File: config.mk
export PLATFORM = ihp-sg13g2
export DESIGN_NAME = memoria_dados_espera
export DESIGN_NICKNAME = d
export VERILOG_FILES = /design/src/rtl/memoria_dados_espera.sv
export SDC_FILE = /design/constraint.sdc
export NUM_CORES = 2
export LEC_CHECK = 0
export BUFFER_PORTS_ARGS = -buffer_cell sg13g2_buf_2
export CAP_MARGIN = 20
export CORE_MARGIN = 22
export CORE_UTILIZATION = 45
export DETAILED_ROUTE_END_ITERATION = 10
export PLACE_DENSITY = 0.59
export SLEW_MARGIN = 5
export SYNTH_ARGS = -nofsm -noshare
export SYNTH_HDL_FRONTEND = slang
export SYNTH_SLANG_ARGS = --single-unit
File: constraint.sdc
create_clock -name Clock -period 4.49 [get_ports Clock]
set_input_delay 0.6735 -clock Clock [delete_from_list [all_inputs] [get_ports Clock]]
set_output_delay 0.6735 -clock Clock [all_outputs]
set_load 0.005 [all_outputs]
File: src/rtl/memoria_dados_espera.sv
// memoria_dados_espera: single-edge data memory with a request/ready handshake.
// A request is accepted only when Pronto is high. Each accepted request
// completes LATENCIA edges later with a one-cycle Valido pulse.
// After reset, an optional clear sweep zeroes every word before the first
// request is accepted.
module memoria_dados_espera #(
  parameter int LARGURA        = 8,
  parameter int PROF_BITS      = 8,
  parameter int LATENCIA       = 2,
  parameter bit LIMPA_NO_RESET = 1'b1
) (
  input  logic                 Clock,
  input  logic                 Reset,
  input  logic                 EscMem,
  input  logic                 LerMem,
  input  logic [PROF_BITS-1:0] Endereco,
  input  logic [LARGURA-1:0]   DadoEscrito,
  output logic [LARGURA-1:0]   DadoLido,
  output logic                 Pronto,
  output logic                 Valido
);

  typedef enum logic [1:0] {
    LIMPANDO = 2'd0,
    OCIOSO   = 2'd1,
    ESPERA   = 2'd2
  } estado_t;

  localparam int                   PROFUNDIDADE    = 2 ** PROF_BITS;
  localparam estado_t              LC_ESTADO_RESET = LIMPA_NO_RESET ? LIMPANDO : OCIOSO;
  localparam logic [3:0]           LC_ESPERA_INI   = 4'(LATENCIA - 1);
  localparam logic [PROF_BITS-1:0] LC_ULTIMO       = '1;

  estado_t                r_estado;
  estado_t                w_prox_estado;
  logic [PROF_BITS-1:0]   r_varredura;
  logic [3:0]             r_espera;
  logic [PROF_BITS-1:0]   r_end;
  logic [LARGURA-1:0]     r_dado;
  logic                   r_escrita;
  logic                   r_valido;
  logic [LARGURA-1:0]     r_dado_lido;
  logic [LARGURA-1:0]     r_mem [PROFUNDIDADE];

  logic                   w_aceita;
  logic                   w_conclui;
  logic                   w_mem_we;
  logic [PROF_BITS-1:0]   w_mem_end;
  logic [LARGURA-1:0]     w_mem_dado;

  // A request is accepted only while idle. When both request lines are high,
  // the op is latched as a write.
  assign w_aceita  = (r_estado == OCIOSO) && (EscMem || LerMem);
  assign w_conclui = (r_estado == ESPERA) && (r_espera == 4'd0);

  assign DadoLido  = r_dado_lido;
  assign Valido    = r_valido;

  // State register. Reset drops straight into the sweep, or into idle when the sweep is disabled.
  // NOTE: sequential state uses non-blocking assignments so every register samples pre-edge values.
  always_ff @(posedge Clock or posedge Reset) begin
    if (Reset) r_estado <= LC_ESTADO_RESET;
    else       r_estado <= w_prox_estado;
  end

  // Next-state logic: the sweep ends on the last index, and the wait ends on completion.
  // NOTE: every combinational output gets a default first, so no path can infer a latch.
  always_comb begin
    w_prox_estado = r_estado;
    unique case (r_estado)
      LIMPANDO: if (r_varredura == LC_ULTIMO) w_prox_estado = OCIOSO;
      OCIOSO:   if (w_aceita)                 w_prox_estado = ESPERA;
      ESPERA:   if (w_conclui)                w_prox_estado = OCIOSO;
      default:                                w_prox_estado = LC_ESTADO_RESET;
    endcase
  end

  // Output logic: ready flag, plus the single memory write port shared by the sweep and completed writes.
  always_comb begin
    Pronto     = 1'b0;
    w_mem_we   = 1'b0;
    w_mem_end  = r_end;
    w_mem_dado = r_dado;
    unique case (r_estado)
      LIMPANDO: begin
        w_mem_we   = 1'b1;
        w_mem_end  = r_varredura;
        w_mem_dado = '0;
      end
      OCIOSO:   Pronto   = 1'b1;
      ESPERA:   w_mem_we = w_conclui && r_escrita;
      default:  Pronto   = 1'b0;
    endcase
  end

  // Datapath registers: sweep index, wait countdown, latched request and completion outputs.
  always_ff @(posedge Clock or posedge Reset) begin
    if (Reset) begin
      r_varredura <= '0;
      r_espera    <= 4'd0;
      r_end       <= '0;
      r_dado      <= '0;
      r_escrita   <= 1'b0;
      r_valido    <= 1'b0;
      r_dado_lido <= '0;
    end else begin
      r_valido <= w_conclui;
      if (r_estado == LIMPANDO) r_varredura <= r_varredura + 1'b1;
      if (w_aceita) begin
        r_end     <= Endereco;
        r_dado    <= DadoEscrito;
        r_escrita <= EscMem;
        r_espera  <= LC_ESPERA_INI;
      end else if ((r_estado == ESPERA) && (r_espera != 4'd0)) begin
        r_espera <= r_espera - 4'd1;
      end
      if (w_conclui && !r_escrita) r_dado_lido <= r_mem[r_end];
    end
  end

  // Storage array. It has a single write port, driven by the sweep or by a completed write.
  // NOTE: the array has no reset; clearing it is the sweep's job, so reset does not fan out to every word.
  always_ff @(posedge Clock) begin
    if (w_mem_we) r_mem[w_mem_end] <= w_mem_dado;
  end

endmodule

==> impl_metrics.yaml <==
synth:
  netlist_instances: 7279
  synth.lib_cells_used.distinct: 41
  yosysTopAreaCellShare: 0.558
  ys.warnings.count: 1
  synth_top_cells_by_area: "sg13g2_dfrbpq_1, sg13g2_mux2_1, sg13g2_mux4_1"
  synth_top_area_cell: "sg13g2_dfrbpq_1"
  synth.cells.most_frequent: "sg13g2_dfrbpq_1, sg13g2_mux2_1, sg13g2_nand2_1"
  yosys.cell_count.top_type: "sg13g2_dfrbpq_1"
  postSynth.topFlopCell: "sg13g2_dfrbpq_1"
  ys_seq_elements: 2088
  synth.yosys.seq_area_share: 0.558
  syn_area_mm2: 0.183
  synthesis.area_per_instance_um2: 25.2
worst_hold_path:
  hp-class: "reg -> reg"
finish:
  final_cell_area_mm2: 0.208
  area_growth_pct: 13.4
  nets: 9681
  area.sequential_mm2: 0.102
  final_layout_size_suffix_gt1_frac: 0.0531
  multiInputGateArea_mm2: 0.0678
  fillerInstances: 21200
route:
  ant_nets: 0
  vias: 63100
  drtPass1Iterations: 7
  drt_drc_violations_left: 0
  drt_iter0_markers: 3876
  avgViaCountPerCell: 6.52
  wire_per_inst_um: 45.2
  routed_wl_mm: 438
die:
  initial_core_util: 0.453
  num_io_pins: 30
  floorplan.tapcells: 0
  die_width_um: 682
  num_rows: 168
  floorplan.die_area_mm2: 0.466
  chipHeight_um: 682
  placeableCoreArea_mm2: 0.405
place:
  dp_hpwl_mm: 331
  place.gp.congestion: 0.505
  place_area_mm2: 0.192
  post-place-ws_ns: 1.24
  portBuffers: 29
sta:
  fmax_mhz: 309
  fin_tns_setup_ns: 0
  setup-violations-final: 0
  unrepaired_setup_endpoints_after_global_routing: "false"
  finClkSkew_ns: 0.0325
  timing_max_transition_violations_final: 0
  min_clock_period_post_route_ns: 3.24
  final_min_period_over_clock_period: 0.721
  fanout_violations: 4
  slew-limit-headroom: 0.429
  finalHoldViolations: 0
  worst_slew_pin_slew_ns: 1.43
  crit_path_setup_slack_layout_ns: 1.25
outcome:
  failed_checks: "max-fanout violations"
  result_of_the_run: "finished, violations left"
power_and_ir_drop:
  p_sw_mw: 6.19
  power-per-cell-area_mw_per_mm2: 207
  cellInternalPower_mw: 36.8
  leakagePower_nw: 13700
  power_switching_share: 0.144
  pwr-share-clk: 0.409
  comb_power_share: 0.005
  seq_power_share: 0.586
  ir_worst_vdd_uv: 6180
  total_power_mw: 43.0
clock_network:
  clkSinkCount: 2088
  post_cts_hold_buffer_count: 0
  tritoncts.num_buffers: 342
  clk_transition_reported_paths_ns: 0.02
  cts_tree: "done"
  clock_path_buffers: 4
  worstSkewPairLatency_ns: 0.48
  clock_tree.root_cell: "sg13g2_buf_16"
  postCtsResizedCells: 0
  cts.htree.levels: 6
  cts_post_setup_buffers_inserted: 0
setup_path:
  slowest_delay_ns: 0.35
  critPathMaxFanout: 8
  setup.worst_path.end_class: "flip-flop"
  critical_path.startpoint_type: "flip-flop"
  rrSetupSlack_ns: 1.25
  arrival_ns: 3.54
  critical_path_required_ns: 4.80
  critical-path-top-cell-by-count: "sg13g2_buf_1"
  timing.setup.critical_path_class: "reg -> reg"
  crit_path_cell_trace: "buf_1 -> buf_1 -> buf_1 -> buf_1 -> buf_1 -> buf_1 -> mux4_1 -> mux4_1 -> a22oi_1 -> nand4_1 -> nand3_1 -> a21oi_1"
  worst_path_max_delay_cell: "sg13g2_buf_1"
grt:
  global_route.usage.total: 0.118
  globalRoute.totalOverflow: 0
  grt_max_degree: 17
  global_route_wire_length_before_repair_mm: 604
  grt_antenna_before_repair: 12
  number_of_global_route_vias_before_repair: 65500
job:
  drv.max_cap_violation_count: 0
## cells in the final DEF (no fill, tap or decap), types with 3 or more instances in the layout
master,count
sg13g2_inv_1,22
sg13g2_a21oi_1,44
sg13g2_buf_4,10
sg13g2_nand2_1,714
sg13g2_or3_1,7
sg13g2_and2_1,28
sg13g2_mux4_1,519
sg13g2_mux2_1,1611
sg13g2_nand3b_1,3
sg13g2_tiehi,2048
sg13g2_o21ai_1,662
sg13g2_xnor2_1,6
sg13g2_or2_2,7
sg13g2_a21oi_2,3
sg13g2_buf_1,794
sg13g2_nand2b_1,107
sg13g2_buf_16,357
sg13g2_a221oi_1,38
sg13g2_nand4_1,23
sg13g2_and4_1,4
sg13g2_nand2_2,51
sg13g2_a22oi_1,63
sg13g2_nor4_1,14
sg13g2_or2_1,153
sg13g2_antennanp,13
sg13g2_or4_1,4
sg13g2_buf_2,71
sg13g2_nor2_2,8
sg13g2_nor2b_1,16
sg13g2_nand3_1,75
sg13g2_dfrbpq_1,2088
sg13g2_nor2_1,83
sg13g2_a21o_1,14
sg13g2_nor3_1,16
## metrics by stage
stage,hold slack (ns),utilization,cells
after global routing,0.190,0.513,9674
final,0.280,0.513,9687
after global placement,0.270,0.473,9317
after CTS,0.197,0.513,9674
after detailed placement,0.275,0.473,9317
after floorplan,0.260,-,9326
## power by group through the flow
stage / combinational [mW] / clock [mW] / sequential, mW
floorplan: 0.172 / 0 / 25.4
global placement: 0.186 / 0 / 25.4
detailed placement: 0.187 / 0 / 25.4
CTS: 0.187 / 17.5 / 25.2
global route: 0.257 / 18.2 / 25.2
finish: 0.219 / 17.6 / 25.2
## kinds of logic after synthesis
group / Yosys count / share of synthesized area
other: 1 / 0.0000396
AO/OA/AOI/OAI: 825 / 0.0430
buffers and inverters: 908 / 0.0723
flip-flops: 2088 / 0.558
XOR/XNOR: 8 / 0.000633
multiplexers: 2130 / 0.267
AND/OR/NAND/NOR: 1319 / 0.0590
## worst paths after layout
path,start,endpoint,cells after the start
setup / recovery,r_end[0],DadoLido[6],12
hold / removal,r_mem[168][1],r_mem[168][1],2
setup reg to reg,r_end[0],DadoLido[6],12
hold reg to reg,r_mem[168][1],r_mem[168][1],2
max in group asynchronous,Reset,DadoLido[2],4
min in group asynchronous,Reset,r_end[1],2
## critical path: cells and delay by family (launching register included)
family,cells,cell delay (ns)
buf+inv,6,1.71
simple gates,2,0.31
flops,1,0.24
mux,2,0.51
compound gates,2,0.29
## cell type report
class | count | area share
timing repair buffer | 876 | 0.0316
clock buffer | 357 | 0.0779
tie | 2048 | 0.0715
antenna | 13 | 0.000340
inverter | 23 | 0.000611
sequential | 2088 | 0.492
multi-input combinational | 4282 | 0.326
## flip-flops by register name, indices dropped and copies added (netlist names)
register     count
r_varredura      8
Valido           1
r_espera         4
r_mem         2048
r_escrita        1
r_estado         2
r_end            8
r_dado           8
DadoLido         8
## per-layer routing
metal   vias up  routed length, um  track usage  share of wire
Metal5        -               1690     0.000944         0.0039
Metal1    31000                  -            -              -
Metal2    30400             211000        0.265           0.48
Metal3     1656             208000        0.205           0.47
Metal4       86              17200      0.00591          0.039
No activity file was read; power rests on OpenSTA's default activity.
